### src/rtl/video_mem_arb.sv
// video_mem_arb: shares one 128-bit video memory request port between NREQ
// display requesters. Accepted requests are re-tagged with an internal tag.
// Out-of-order responses are routed back to their requester with the
// original tid restored.

package video_mem_arb_pkg;

    typedef struct packed {
        logic [5:0]   cid;
        logic [7:0]   tid;
        logic         cyc;
        logic         we;
        logic [15:0]  sel;
        logic [31:0]  padr;
        logic [127:0] dat;
    } fta_cmd_request128_t;

    typedef struct packed {
        logic [5:0]   cid;
        logic [7:0]   tid;
        logic         ack;
        logic         stall;
        logic         next;
        logic         rty;
        logic         err;
        logic [2:0]   pri;
        logic [31:0]  adr;
        logic [127:0] dat;
    } fta_cmd_response128_t;

endpackage

module video_mem_arb
    import video_mem_arb_pkg::*;
#(
    parameter int NREQ    = 3,
    parameter int MAX_OUT = 8
) (
    input  logic                 clk,
    input  logic                 rst,
    input  logic                 urgent,
    input  fta_cmd_request128_t  req_i  [NREQ],
    output fta_cmd_response128_t resp_o [NREQ],
    output fta_cmd_request128_t  mreq,
    input  fta_cmd_response128_t mresp,
    output logic [7:0]           drop_cnt
);

    localparam int IW = $clog2(NREQ);
    localparam int TW = $clog2(MAX_OUT);

    logic [IW-1:0]        rr_ptr;
    logic [IW-1:0]        sel_idx;
    logic [IW-1:0]        cand_idx;
    logic                 sel_vld;
    logic                 urgent_grant;
    logic [MAX_OUT-1:0]   tag_vld;
    logic [IW-1:0]        tag_req [MAX_OUT];
    logic [7:0]           tag_tid [MAX_OUT];
    logic [TW-1:0]        free_tag;
    logic                 free_vld;
    logic                 accept;
    logic [TW-1:0]        ret_tag;
    logic                 ret_hit;
    fta_cmd_response128_t resp_q [NREQ];

    // Pick one requester: urgent frame buffer first, else round-robin from rr_ptr.
    always_comb begin
        // NOTE: every combinational output gets a default first so no path can infer a latch.
        sel_vld      = 1'b0;
        sel_idx      = '0;
        urgent_grant = 1'b0;
        cand_idx     = '0;
        if (urgent && req_i[0].cyc) begin
            sel_vld      = 1'b1;
            urgent_grant = 1'b1;
        end else begin
            for (int i = 0; i < NREQ; i++) begin
                cand_idx = IW'((int'(rr_ptr) + i) % NREQ);
                if (!sel_vld && req_i[cand_idx].cyc) begin
                    sel_vld = 1'b1;
                    sel_idx = cand_idx;
                end
            end
        end
    end

    // Lowest-numbered free tag; sees only last cycle's frees, so a tag
    // released this cycle is not reused until the next one.
    always_comb begin
        free_vld = 1'b0;
        free_tag = '0;
        for (int t = 0; t < MAX_OUT; t++) begin
            if (!free_vld && !tag_vld[t]) begin
                free_vld = 1'b1;
                free_tag = TW'(t);
            end
        end
    end

    assign accept  = sel_vld && !mresp.stall && free_vld;
    assign ret_tag = mresp.tid[TW-1:0];
    assign ret_hit = mresp.ack && (mresp.tid < 8'(MAX_OUT)) && tag_vld[ret_tag];

    // Registered response fields plus a combinational stall for every unaccepted request.
    always_comb begin
        for (int k = 0; k < NREQ; k++) begin
            resp_o[k]       = resp_q[k];
            resp_o[k].stall = req_i[k].cyc && !(accept && (sel_idx == IW'(k)));
        end
    end

    // Round-robin pointer: next start position, held across urgent grants.
    always_ff @(posedge clk or negedge rst) begin
        // NOTE: sequential state uses non-blocking assignment so all registers update together.
        if (!rst) begin
            rr_ptr <= '0;
        end else if (accept && !urgent_grant) begin
            rr_ptr <= (sel_idx == IW'(NREQ - 1)) ? '0 : sel_idx + 1'b1;
        end
    end

    // Tag valid bits: set on allocation, cleared on a matching response.
    always_ff @(posedge clk or negedge rst) begin
        if (!rst) begin
            tag_vld <= '0;
        end else begin
            if (accept)  tag_vld[free_tag] <= 1'b1;
            if (ret_hit) tag_vld[ret_tag]  <= 1'b0;
        end
    end

    // Tag payload: owning requester and original tid, captured at allocation.
    // NOTE: payload is qualified by tag_vld, so this storage needs no reset.
    always_ff @(posedge clk) begin
        if (accept) begin
            tag_req[free_tag] <= sel_idx;
            tag_tid[free_tag] <= req_i[sel_idx].tid;
        end
    end

    // Memory-side command: registered copy of the accepted request with tid replaced by the tag.
    always_ff @(posedge clk or negedge rst) begin
        if (!rst) begin
            mreq <= '0;
        end else if (accept) begin
            mreq     <= req_i[sel_idx];
            mreq.tid <= 8'(free_tag);
        end else begin
            mreq <= '0;
        end
    end

    // Response routing: one registered ack to the tag's owner, tid restored.
    always_ff @(posedge clk or negedge rst) begin
        if (!rst) begin
            for (int k = 0; k < NREQ; k++) resp_q[k] <= '0;
        end else begin
            for (int k = 0; k < NREQ; k++) begin
                resp_q[k]     <= '0;
                resp_q[k].pri <= 3'd7;
            end
            if (ret_hit) begin
                resp_q[tag_req[ret_tag]].ack <= 1'b1;
                resp_q[tag_req[ret_tag]].tid <= tag_tid[ret_tag];
                resp_q[tag_req[ret_tag]].cid <= mresp.cid;
                resp_q[tag_req[ret_tag]].adr <= mresp.adr;
                resp_q[tag_req[ret_tag]].dat <= mresp.dat;
            end
        end
    end

    // Saturating count of acks that match no outstanding tag.
    always_ff @(posedge clk or negedge rst) begin
        if (!rst) begin
            drop_cnt <= '0;
        end else if (mresp.ack && !ret_hit && (drop_cnt != 8'hFF)) begin
            drop_cnt <= drop_cnt + 8'd1;
        end
    end

endmodule

### config.mk
export PLATFORM = ihp-sg13g2
export DESIGN_NAME = video_mem_arb
export DESIGN_NICKNAME = d
export VERILOG_FILES = /design/src/rtl/video_mem_arb.sv
export SDC_FILE = /design/constraint.sdc
export NUM_CORES = 1
export LEC_CHECK = 0
export BUFFER_PORTS_ARGS = -buffer_cell sg13g2_buf_4
export CAP_MARGIN = 20
export CORE_AREA = 22 22 493 496
export DETAILED_ROUTE_END_ITERATION = 10
export DIE_AREA = 0 0 515 518
export GPL_ROUTABILITY_DRIVEN = 1
export GPL_TIMING_DRIVEN = 0
export SLEW_MARGIN = 5
export SYNTH_ARGS = -nofsm -noshare
export SYNTH_HDL_FRONTEND = slang
export SYNTH_SLANG_ARGS = --single-unit
### constraint.sdc
create_clock -name clk -period 1.1 [get_ports clk]
set_input_delay 0.11 -clock clk [delete_from_list [all_inputs] [get_ports clk]]
set_output_delay 0.11 -clock clk [all_outputs]
set_load 0.1 [all_outputs]
---- After elaboration in Yosys (flattened, before gate mapping) ----
Memory sizes are Yosys's and may differ from the RTL's.
Index checks and enable logic that the tools add are counted.
operators by class
  divide/modulo/power cells ............... 3
  $lt $le $gt $ge ......................... 11
  equal/unequal tests ..................... 3
  bitwise gates (word level) .............. 8
  add/sub/neg operators ................... 4
  muxes and demuxes ....................... 65
  reduce and logical (&&, ||, !) cells .... 48
operator list
  cell                   number
  $bwmux 546             4
  $demux 182 s2          5
  $bmux 192 s2           4
  $mux 178               6
  $mux 192               3
  $mux 546               1
  $mux 182               1
  $mux 176               1
  $mux 168               1
  $mux 160               1
  $mux 128               1
  $mod 32x3->32 const B  2
  $mod 3x3->32 const B   1
  $logic_and 1x1->1      26
  $logic_not 1->1        21
  $mux 1                 21
  $mux 3                 6
  $mux 8                 2
  $ge 3x3->1 const B     5
  $not 2->3              5
  $mux 2                 5
  $add 8x1->8 const B    1
  $and 8x8->8            1
  $lt 3x4->1 const B     2
  other kinds (14)       16
storage, ports and cells
  word-level logic and storage cells ...... 181
  input port bits ......................... 761
  memories ................................ 2
  output and inout bits ................... 746
  register bits ........................... 753
  memory bits (writable) .................. 80
memories
  name     depth  bits a word  read ports  clocked after memory_dff  write ports  RTL line  RTL
  tag_tid  8      8            1           0                         1            59        logic [7:0] tag_tid [MAX_OUT];
  tag_req  8      2            1           0                         1            58        logic [IW-1:0] tag_req [MAX_OUT];

---- Depth between registers and ports, before layout ----
Gate-level depths: netlist of run 1.
  depth in word-level cells ............... 29
  mapped depth ............................ 11
  mapped depth without buffers ............ 6

---- Worst setup path after synthesis of run 1 ----
Ideal clock, no wire load.
  kind .................................... flip-flop to output port
  from .................................... register tag_vld[3]
  to ...................................... output resp_o[166] (netlist name)
  data arrival time ....................... 1.577 ns
  path buffers ............................ 5
  path slack .............................. -0.587 ns
  stages on the path, launching flop included .. 10
  data required time ...................... 0.990 ns
  path through ............................ dfrbpq_1 buf_16 nand4_1 o21ai_1 buf_4 inv_2 buf_8 buf_8 buf_4 a21oi_1
RTL lines
  what                              RTL line  RTL
  start: declaration                57        logic [MAX_OUT-1:0] tag_vld;
  start signal: assignment          126       tag_vld <= '0;
  start signal: indexed assignment  128       if (accept) tag_vld[free_tag] <= 1'b1;
  start signal: indexed assignment  129       if (ret_hit) tag_vld[ret_tag] <= 1'b0;
  end: declaration                  43        output fta_cmd_response128_t resp_o [NREQ],

---- Worst setup path in the final report of run 1 ----
  from .................................... register tag_vld[5]
  to ...................................... register mreq[180] (netlist name)
between the ends
  longest elaborated chain between the ends .. 11
RTL lines
  what                    RTL line  RTL
  $logic_not 1->1 (*)     94        if (!free_vld && !tag_vld[t]) begin
  $logic_and 1x1->1 (*)   94
  $mux 1                  94
  $logic_not 1->1         94
  $logic_and 1x1->1       94
  $mux 1                  94
  $logic_not 1->1         94
  $logic_and 1x1->1       94
  $mux 1                  94
  $logic_and 1x1->1       101       assign accept = sel_vld && !mresp.stall && free_vld;
  $mux 192 (*)            146       end else if (accept) begin
  end signal: assignment  147       mreq <= req_i[sel_idx];
  end: declaration        44        output fta_cmd_request128_t mreq,
Mark *: on every way between the ends. The rest lies on a longest branch, timed or not.
A chain may end at the register's enable or synchronous reset.

==> results_dict.tcl, run 1 <==
set metrics [dict create \
    path_clk_slew_ns 0.03 \
    clock.fmax_mhz 550 \
    final.setup.tns_ns -312.82 \
    via_per_inst 6.49 \
    finalPower_mw 105 \
    p_leak_nw 8290 \
    reg2reg_depth 21 \
    netlist_instances 3015 \
    grt_max_degree 17 \
    drt_iter0_drc 3938 \
    cts_buffers 119 \
    synthesis.area_sq_mm 0.0618 \
    dp_hpwl_um 251000 \
    crit_path_start_kind "flop" \
    min_path_cells 3 \
    start_util_pct 27.8 \
    worst_slew_pin_slew_ns 0.479 \
    clock_path_buffers 3 \
    holdWs_ns 0.00477 \
    syn_avg_cell_area_sq_um 20.5 \
    clock_latency_ns 0.41 \
    final_common_cell "buf_4" \
    timing.final.crit_period_ns 1.82 \
    place_area_sq_mm 0.0871 \
    required_ns 1.35 \
    core_region_area_sq_mm 0.222 \
    ys_seq_area_share_pct 64.3 \
    port_buffers 1481 \
    vias 38427 \
    cts_root_buf "buf_16" \
    die_h_um 518 \
    grt_pass1_wl_um 408000 \
    rows 125 \
    rsz0062_at_grt "true" \
    htree_levels 4 \
    min_path_type "input pin to flop" \
    p_per_area_mw_per_mm2 921 \
    layout_worst_path_cycle_share_pct 165 \
    hold_path_end "mreq[175]" \
    dr.pass1.iters 5 \
    relSlewSlack_pct 80.9 \
    hold_viol 0 \
    maxCapViolations 0 \
    r2r_start "tag_vld[5]" \
    drc 0 \
    gp_congestion 0.694 \
    grt.overflow.total 0 \
    drt.antenna.violating_nets 0 \
    routedWlPerCell_um 55.8 \
    worstHoldStart "req_i[367]" \
    setup.worst_path.end_class "flop" \
    fin_worst_skew_ns 0.0660 \
    ios 1507 \
    grt_pass1_vias 36344 \
    layout-drive-gt1-share_pct 47.6 \
    wirelength_um 331000 \
    nets 6660 \
    die_x_um 515 \
    crit_fanout 3 \
    cp.arrival_ns 2.07 \
    fin_area_sq_mm 0.114 \
    ys_types 36 \
    drv_fanout 1 \
    cts_tree "done" \
    nWellTaps 0 \
    outcome "finished with violations" \
    fin_util_pct 51.1 \
    place_ws_ns -2.15 \
    failed_checks "max-fanout violations, negative setup slack" \
    yosys_warnings 1 \
    layout.cells.non_filler 5925 \
    ir_drop_mv 56.0 \
    dp.cells 4944 \
    fin_ws_ns -0.718 \
    setup_viol 930 \
    nFillCells 11154 \
    ys.flop_type "dfrbpq_1" \
    slew_violations 0 \
    grt.total_usage_pct 14.8 \
    r2r_end "mreq[180]" \
    cts_sinks 811 \
    antenna_found_initial 28 \
    final_cell_mix "buf_4, dfrbpq_1, dlygate4sd3_1, nor2_1, buf_1" \
    syn2layout_area_growth_pct 84.0 \
    path_class "flop to flop" \
    dieArea_sq_mm 0.267 \
    rrSetupSlack_ns -0.72 \
    ys_ff_latch 811 \
]
[cells by family after synthesis]
| kind of cell | after synthesis | share of synthesized area (%) |
|---|---|---|
| AO/OA/AOI/OAI | 616 | 9.19 |
| XOR/XNOR | 6 | 0.141 |
| other | 2 | 0.0235 |
| buffers and inverters | 487 | 9.65 |
| flip-flops | 811 | 64.3 |
| multiplexers | 104 | 3.73 |
| AND/OR/NAND/NOR | 989 | 12.9 |
[sequential cells by signal (all words and copies together) (netlist names)]
register / cells
tag_req: 16
tag_tid: 64
mreq: 187
rr_ptr: 2
drop_cnt: 8
tag_vld: 8
resp_o: 526
[synth_stat cells, types with 15 or more instances]
library cell | number | area share [%]
a21oi_1 | 399 | 5.9
buf_16 | 23 | 1.7
buf_4 | 75 | 1.8
nor2_1 | 551 | 6.5
buf_2 | 78 | 1.1
mux4_1 | 21 | 1.3
nor3_1 | 190 | 2.8
nand2_2 | 67 | 1.2
dfrbpq_1 | 811 | 64
o21ai_1 | 190 | 2.8
buf_1 | 33 | 0.39
and2_1 | 15 | 0.22
nand2_1 | 119 | 1.4
mux2_1 | 83 | 2.4
buf_8 | 75 | 2.9
inv_1 | 200 | 1.8
[power by group]
group	internal, mW	switching [mW]	total [mW]
clock	17.0	9.51	26.5
combinational	14.1	19.2	33.3
sequential	43.9	0.931	44.9
total	75.0	29.7	105
[repair_timing]
action | CTS | global route
setup buffers | 176 | 58
endpoints found under the hold margin | 685 | 45
setup endpoints to repair | 1390 | 1173
hold buffers | 617 | 24
gates resized for setup | 904 | 367
pin swaps | 201 | 141
[how the worst max path moves through the flow]
stage                     slack [ns]     endpoint        from
final                          -0.72    mreq[180]  tag_vld[5]
after global routing           -0.77     mreq[68]   rr_ptr[0]
after CTS                      -0.80  resp_o[166]  tag_vld[4]
after detailed placement       -2.15   resp_o[52]  mresp[169]
after global placement         -4.28    rr_ptr[0]         rst
after floorplan                -0.26  resp_o[348]   rr_ptr[0]
[metal layers]
| metal | vias to the layer above | routed length (um) | GRT usage (%) |
|---|---|---|---|
| Metal1 | 16271 | - | - |
| Metal2 | 18960 | 160000 | 35.9 |
| Metal3 | 2891 | 135000 | 22.1 |
| Metal4 | 305 | 32800 | 2.66 |
| Metal5 | - | 3380 | 0.215 |
[worst max-delay path: stages (launching register included)]
cell and delay [ns]:
dfrbpq_2 0.20, nand4_1 0.15, buf_1 0.11, buf_1 0.07, buf_2 0.07, buf_1 0.06, buf_1 0.07, buf_1 0.07
buf_1 0.06, buf_1 0.07, buf_2 0.08, buf_2 0.07, buf_1 0.06, buf_1 0.06, buf_1 0.07, buf_1 0.07
buf_1 0.06, buf_1 0.06, buf_1 0.07, buf_1 0.06, buf_1 0.06, and2_1 0.07
[final cells by class]
type	count	area [sq um]	share of cell area [%]
repair buffers	2694	41900	36.8
flip-flops and latches	811	39800	35.0
multi-input cells	1715	18700	16.4
clock buffers	129	5850	5.15
plain buffers	260	5590	4.92
inverters	203	1120	0.986
tie cells	95	689	0.607
diodes	14	76.2	0.0670
clock inverters	4	23.6	0.0207
(Power assumes the default switching activity.)
==> inputs of run 2 (changes only) <==
--- a/config.mk
+++ b/config.mk
@@ -7,9 +7,9 @@
 export LEC_CHECK = 0
 export BUFFER_PORTS_ARGS = -buffer_cell sg13g2_buf_4
 export CAP_MARGIN = 20
-export CORE_AREA = 22 22 493 496
+export CORE_AREA = 22 22 488 491
 export DETAILED_ROUTE_END_ITERATION = 10
-export DIE_AREA = 0 0 515 518
+export DIE_AREA = 0 0 510 513
 export GPL_ROUTABILITY_DRIVEN = 1
 export GPL_TIMING_DRIVEN = 0
 export SLEW_MARGIN = 5
==> constraint.sdc (replaced) <==
create_clock -name clk -period 2.3 [get_ports clk]
set_input_delay 0.23 -clock clk [delete_from_list [all_inputs] [get_ports clk]]
set_output_delay 0.23 -clock clk [all_outputs]
set_load 0.1 [all_outputs]
==> run 2 against run 1 <==
Effect of this change:
- global-route usage down 1.1 points
- via count decreased by 15%
- largest cell class is now registers
- maximum frequency shrank 17%
- utilization shrank 7.0 points
- routed wire length down 13%
- sequential cell count stayed put
- critical endpoint is now mreq[48]
- register-to-register slack gained 0.82 ns
- sequential share of layout area grew 6.7 points
- the run ends with max-fanout violations unresolved
- clock power shrank 52%
- largest power group unchanged
- first-iteration DRC count is 30% lower
==> results_dict.tcl, run 2 (synthesized netlist as in run 1, its figures left out) <==
set metrics [dict create \
    wl_metal2_um 143000 \
    slew_violations 0 \
    timing.final.crit_period_ns 2.19 \
    die_x_um 510 \
    dieArea_sq_mm 0.262 \
    nWellTaps 0 \
    layout_worst_path_cycle_share_pct 95.3 \
    cts_sinks 811 \
    layout.cells.non_filler 5248 \
    drt.antenna.violating_nets 0 \
    largest_reg_flops 526 \
    power_switching_mw 12.7 \
    dp.cells 4940 \
    grt.overflow.total 0 \
    final.setup.tns_ns 0 \
    dr.pass1.iters 5 \
    fin_worst_skew_ns 0.0288 \
    clock_latency_ns 0.38 \
    grt.total_usage_pct 13.7 \
    wl_metal3_um 128000 \
    rsz0062_at_grt "false" \
    sequentialPowerShare_pct 46.4 \
    start_util_pct 28.5 \
    min_path_type "input pin to flop" \
    path_class "flop to flop" \
    layout-drive-gt1-share_pct 38.0 \
    crit_fanout 8 \
    routedWlPerCell_um 54.9 \
    worst_slew_pin_slew_ns 0.547 \
    final_cell_mix "buf_4, dfrbpq_1, nor2_1, a21oi_1, buf_1" \
    cts_tree "done" \
    maxCapViolations 0 \
    finalPower_mw 46.1 \
    p_comb_share_pct 26.1 \
    setup.worst_path.end_class "flop" \
    clockPowerShare_pct 27.5 \
    rows 123 \
    drt_iter0_drc 2770 \
    antenna_found_initial 4 \
    ios 1507 \
    drc 0 \
    metal4_length_um 16600 \
    path_clk_slew_ns 0.03 \
    port_buffers 1481 \
    required_ns 2.46 \
    intPower_mw 33.4 \
    nets 5998 \
    drv_fanout 1 \
    crit_path_start_kind "flop" \
    cp.arrival_ns 2.36 \
    p_per_area_mw_per_mm2 483 \
    ir_drop_mv 11.6 \
    final_common_cell "buf_4" \
    cts_buffers 119 \
    outcome "finished with violations" \
    syn2layout_area_growth_pct 54.5 \
    core_region_area_sq_mm 0.216 \
    die_h_um 513 \
    hold_viol 0 \
    cts_root_buf "buf_16" \
    dp_hpwl_um 249000 \
    fin_util_pct 44.1 \
    via_per_inst 6.20 \
    gp_congestion 0.675 \
    relSlewSlack_pct 78.2 \
    htree_levels 4 \
    grt_pass1_wl_um 366000 \
    switching_share_pct 27.6 \
    clock_path_buffers 3 \
    grt_max_degree 17 \
    failed_checks "max-fanout violations" \
    vias 32514 \
    p_leak_nw 8500 \
    wirelength_um 288000 \
    setup_viol 0 \
    grt_pass1_vias 32047 \
    clock.fmax_mhz 456 \
]
## run 2: cell count changes in the layout (fill, tap and decap cells not counted), moves of 78 or more
cell / change
dlygate4sd3_1: -475
a21oi_1: +214
a21oi_2: -214
nor2_1: +182
nor2_2: -182
buf_16: -128
nand2_1: +81
nand2_2: -81
buf_8: -79
buf_1: +78
## run 2: cell type report
cell class / instances / area [sq um]
diodes: 1 / 5.44
fillers: 12420 / 121000
flip-flops and latches: 811 / 39700
multi-input cells: 1715 / 16100
tie cells: 95 / 689
repair buffers: 2008 / 27000
inverters: 203 / 1110
clock buffers: 130 / 5880
clock inverters: 1 / 7.26
plain buffers: 284 / 4860
## run 2: through the flow
| stage | area [sq um] | worst slack [ns] | hold slack [ns] |
|---|---|---|---|
| global placement | 83900 | -3.16 | 0.273 |
| finish | 95400 | 0.107 | 0.0716 |
| global route | 95400 | 0.00605 | 0.000000583 |
| CTS | 95100 | 0.00830 | 0.0000208 |
| floorplan | 62400 | 0.476 | 0.262 |
| detailed placement | 86500 | -1.06 | 0.279 |
## run 2: timing repair
item | in CTS | in global routing
setup buffers | 6 | 3
cloned | 0 | 0
endpoints found under the hold margin | 357 | 19
hold buffers | 151 | 15
pin swaps | 5 | 3
endpoints found under the setup margin | 410 | 72
gates resized for setup | 49 | 13
## run 2: path summary, 6_finish.rpt
path / from / endpoint / slack, ns / depth (start not counted)
setup / recovery: rr_ptr[0] / mreq[48] / 0.11 / 15
hold / removal: req_i[159] / mreq[159] / 0.07 / 3
setup reg to reg: rr_ptr[0] / mreq[48] / 0.11 / 15
hold reg to reg: tag_req[7][0] / tag_req[7][0] / 0.29 / 2
max in group asynchronous: rst / resp_o[123] / 0.74 / 6
min in group asynchronous: rst / rr_ptr[0] / 0.39 / 2
## run 2: critical path: stages, from the launching register on
cell	delay, ns
dfrbpq_1	0.19
buf_8	0.08
nand2b_1	0.05
buf_4	0.09
buf_8	0.08
a21oi_2	0.07
buf_4	0.11
buf_2	0.08
or2_1	0.09
buf_8	0.11
buf_16	0.09
buf_2	0.25
buf_8	0.15
buf_1	0.21
a21oi_1	0.12
a21oi_1	0.25
## run 2: power groups by stage
stage | logic, mW | registers [mW] | clock network, mW
after global routing | 12.6 | 21.5 | 13.1
after floorplan | 4.11 | 24.1 | 0
after detailed placement | 11.7 | 21.5 | 0
final | 12.0 | 21.4 | 12.7
after global placement | 10.9 | 21.7 | 0
after CTS | 11.9 | 21.4 | 12.6
## run 2: routing by layer
metal	global-route usage, %	part of all wire [%]
Metal2	32.7	50
Metal3	21.7	44
Metal4	1.38	5.8
Metal5	0.0297	0.25
==> inputs of run 3 (changes only) <==
--- a/config.mk
+++ b/config.mk
@@ -5,11 +5,12 @@
 export SDC_FILE = /design/constraint.sdc
 export NUM_CORES = 1
 export LEC_CHECK = 0
+export ABC_AREA = 1
 export BUFFER_PORTS_ARGS = -buffer_cell sg13g2_buf_4
 export CAP_MARGIN = 20
-export CORE_AREA = 22 22 488 491
+export CORE_AREA = 22 22 496 499
 export DETAILED_ROUTE_END_ITERATION = 10
-export DIE_AREA = 0 0 510 513
+export DIE_AREA = 0 0 518 521
 export GPL_ROUTABILITY_DRIVEN = 1
 export GPL_TIMING_DRIVEN = 0
 export SLEW_MARGIN = 5
==> run 3 against run 2 <==
Effect of this change:
- the run still ends with max-fanout violations unresolved
- design area is 0.55% lower
- sequential power is 3% lower
- global-route usage is 0.80 points lower
- clock power hardly changed
- utilization is 2.0 points lower
- critical path type unchanged
==> results_dict.tcl, run 3 <==
set metrics [dict create \
    final.setup.tns_ns 0 \
    path_buf_inv 16 \
    ys_ff_latch 811 \
    yosysTopAreaCellShare_pct 65.8 \
    fin_worst_skew_ns 0.0153 \
    r2r_start "tag_vld[0]" \
    rows 126 \
    worst_slew_pin_slew_ns 0.546 \
    fin_area_sq_mm 0.0949 \
    ir_drop_mv 8.09 \
    slowest_delay_ns 0.20 \
    wirelength_um 281000 \
    drc 0 \
    relSlewSlack_pct 78.2 \
    grt_pass1_wl_um 356000 \
    required_ns 2.54 \
    yosysMostFrequentCell "dfrbpq_1" \
    ios 1507 \
    drv_fanout 2 \
    die_h_um 521 \
    drt_iter0_drc 2564 \
    path_clk_slew_ns 0.03 \
    yosys_warnings 1 \
    netlist_instances 3025 \
    final_cell_mix "buf_4, dfrbpq_1, nor2_1, o21ai_1, buf_1" \
    cp_common_cell "buf_1" \
    slew_violations 0 \
    ys_types 34 \
    crit_family "buffers and inverters" \
    failed_checks "max-fanout violations" \
    cts_root_buf "buf_16" \
    htree_levels 4 \
    nWellTaps 0 \
    largest_reg_flops 526 \
    start_util_pct 26.8 \
    p_leak_nw 9150 \
    ys_seq_area_share_pct 65.8 \
    cts_buffers 119 \
    synth.largest_area_cell "dfrbpq_1" \
    grt.total_usage_pct 12.9 \
    place_area_sq_mm 0.0849 \
    grt_max_degree 17 \
    routedWlPerCell_um 53.1 \
    synth.top_cells.by_count "dfrbpq_1, nor2_1, o21ai_1, inv_1, nand2b_1" \
    min_path_type "input pin to flop" \
    port_buffers 1481 \
    cts_sinks 811 \
    die_x_um 518 \
    clock_path_buffers 3 \
    grt_pass1_vias 31864 \
    setup.worst_path.end_class "flop" \
    timing.final.crit_period_ns 2.23 \
    wl_metal2_um 128000 \
    clock.fmax_mhz 448 \
    crit_fanout 8 \
    synthTopCellsByArea "dfrbpq_1, nor2_1, o21ai_1, nand2b_1, a21oi_1" \
    core_region_area_sq_mm 0.226 \
    antenna_found_initial 12 \
    dieArea_sq_mm 0.270 \
    worstHoldStart "req_i[73]" \
    layout_worst_path_cycle_share_pct 97.0 \
    metal4_length_um 16900 \
    nFillCells 13050 \
    multi_input_area_sq_mm 0.0150 \
    clock_latency_ns 0.36 \
    cp.arrival_ns 2.47 \
    wl_metal3_um 135000 \
    outcome "finished with violations" \
    hold_viol 0 \
    dp_hpwl_um 239000 \
    p_per_area_mw_per_mm2 484 \
    syn2layout_area_growth_pct 57.2 \
    nets 6041 \
    via_per_inst 6.08 \
    regArea_sq_mm 0.0397 \
    fin_util_pct 42.1 \
    slowest_stage "dfrbpq_2" \
    layout-drive-gt1-share_pct 37.4 \
    final_common_cell "buf_4" \
    maxCapViolations 0 \
    drt.antenna.violating_nets 0 \
    cts_tree "done" \
    crit_path_start_kind "flop" \
    gp_congestion 0.668 \
    syn_avg_cell_area_sq_um 20.0 \
    path_class "flop to flop" \
    ys.flop_type "dfrbpq_1" \
    dr.pass1.iters 5 \
    vias 32145 \
    grt.overflow.total 0 \
    synthesis.area_sq_mm 0.0604 \
    crit_path_start "tag_vld[0]" \
    setup_viol 0 \
]
## run 3: path summary, 6_finish.rpt
path                                 end  slack [ns]  depth (start not counted)
setup / recovery           tag_tid[0][6]        0.07                         25
hold / removal                  mreq[73]        0.08                          3
setup reg to reg           tag_tid[0][6]        0.07                         25
hold reg to reg            tag_tid[0][2]        0.29                          2
max in group asynchronous    resp_o[215]        0.40                          7
min in group asynchronous     tag_vld[7]        0.52                          2
## run 3: through the flow
stage,cells,power (mW),setup WS [ns],hold WS [ns]
2_1_floorplan,3118,27.8,0.340,0.266
3_3_place_gp,4599,32.2,-3.34,0.276
3_5_place_dp,4918,32.7,-1.15,0.283
4_1_cts,5281,45.8,-0.111,0.00000358
5_1_grt,5290,47.1,-0.0578,0.0000625
6_report,5291,45.9,0.0692,0.0792
## run 3: tightest hold or removal path, delay by kind of cell
family,cells,cell delay (ns)
AO/OA/AOI/OAI,2,0.11
buffers and inverters,1,0.06
## run 3: final cells by class
type	instances	share of cell area (%)
Clock inverter	1	0.00765
Antenna cell	1	0.00573
Inverter	235	1.41
Multi-Input combinational cell	1737	15.8
Clock buffer	130	6.19
Buffer	236	4.69
Timing Repair Buffer	2045	29.3
Tie cell	95	0.726
Sequential cell	811	41.9
## run 3: logic make-up after synthesis
kind of cell	Yosys count	share of synthesized area [%]
AOI/OAI and AO/OA	651	10.2
xor gates and xnor gates	6	0.144
buffers and inverters	475	9.56
DFF	811	65.8
other	2	0.0240
and+or+nand+nor	1080	14.3
## run 3: metal layers
metal   part of all wire [%]  vias up  global-route usage [%]
Metal1                     -    14759                       -
Metal2                    45    15734                    28.4
Metal3                    48     1535                    22.2
Metal4                   6.0      117                    1.62
Metal5                  0.38        -                       0
## run 3: repair_timing
item / in CTS / in global routing
gates resized for setup: 93 / 50
endpoints found under the hold margin: 367 / 4
gates cloned: 0 / 0
setup endpoints to repair: 491 / 314
hold buffers: 190 / 4
pin swaps: 18 / 17
setup buffers: 44 / 14
## run 3: where the power goes
part	internal, mW	switching (mW)	total, mW
clock network	8.16	4.45	12.6
logic	4.47	8.02	12.5
registers	20.5	0.294	20.8
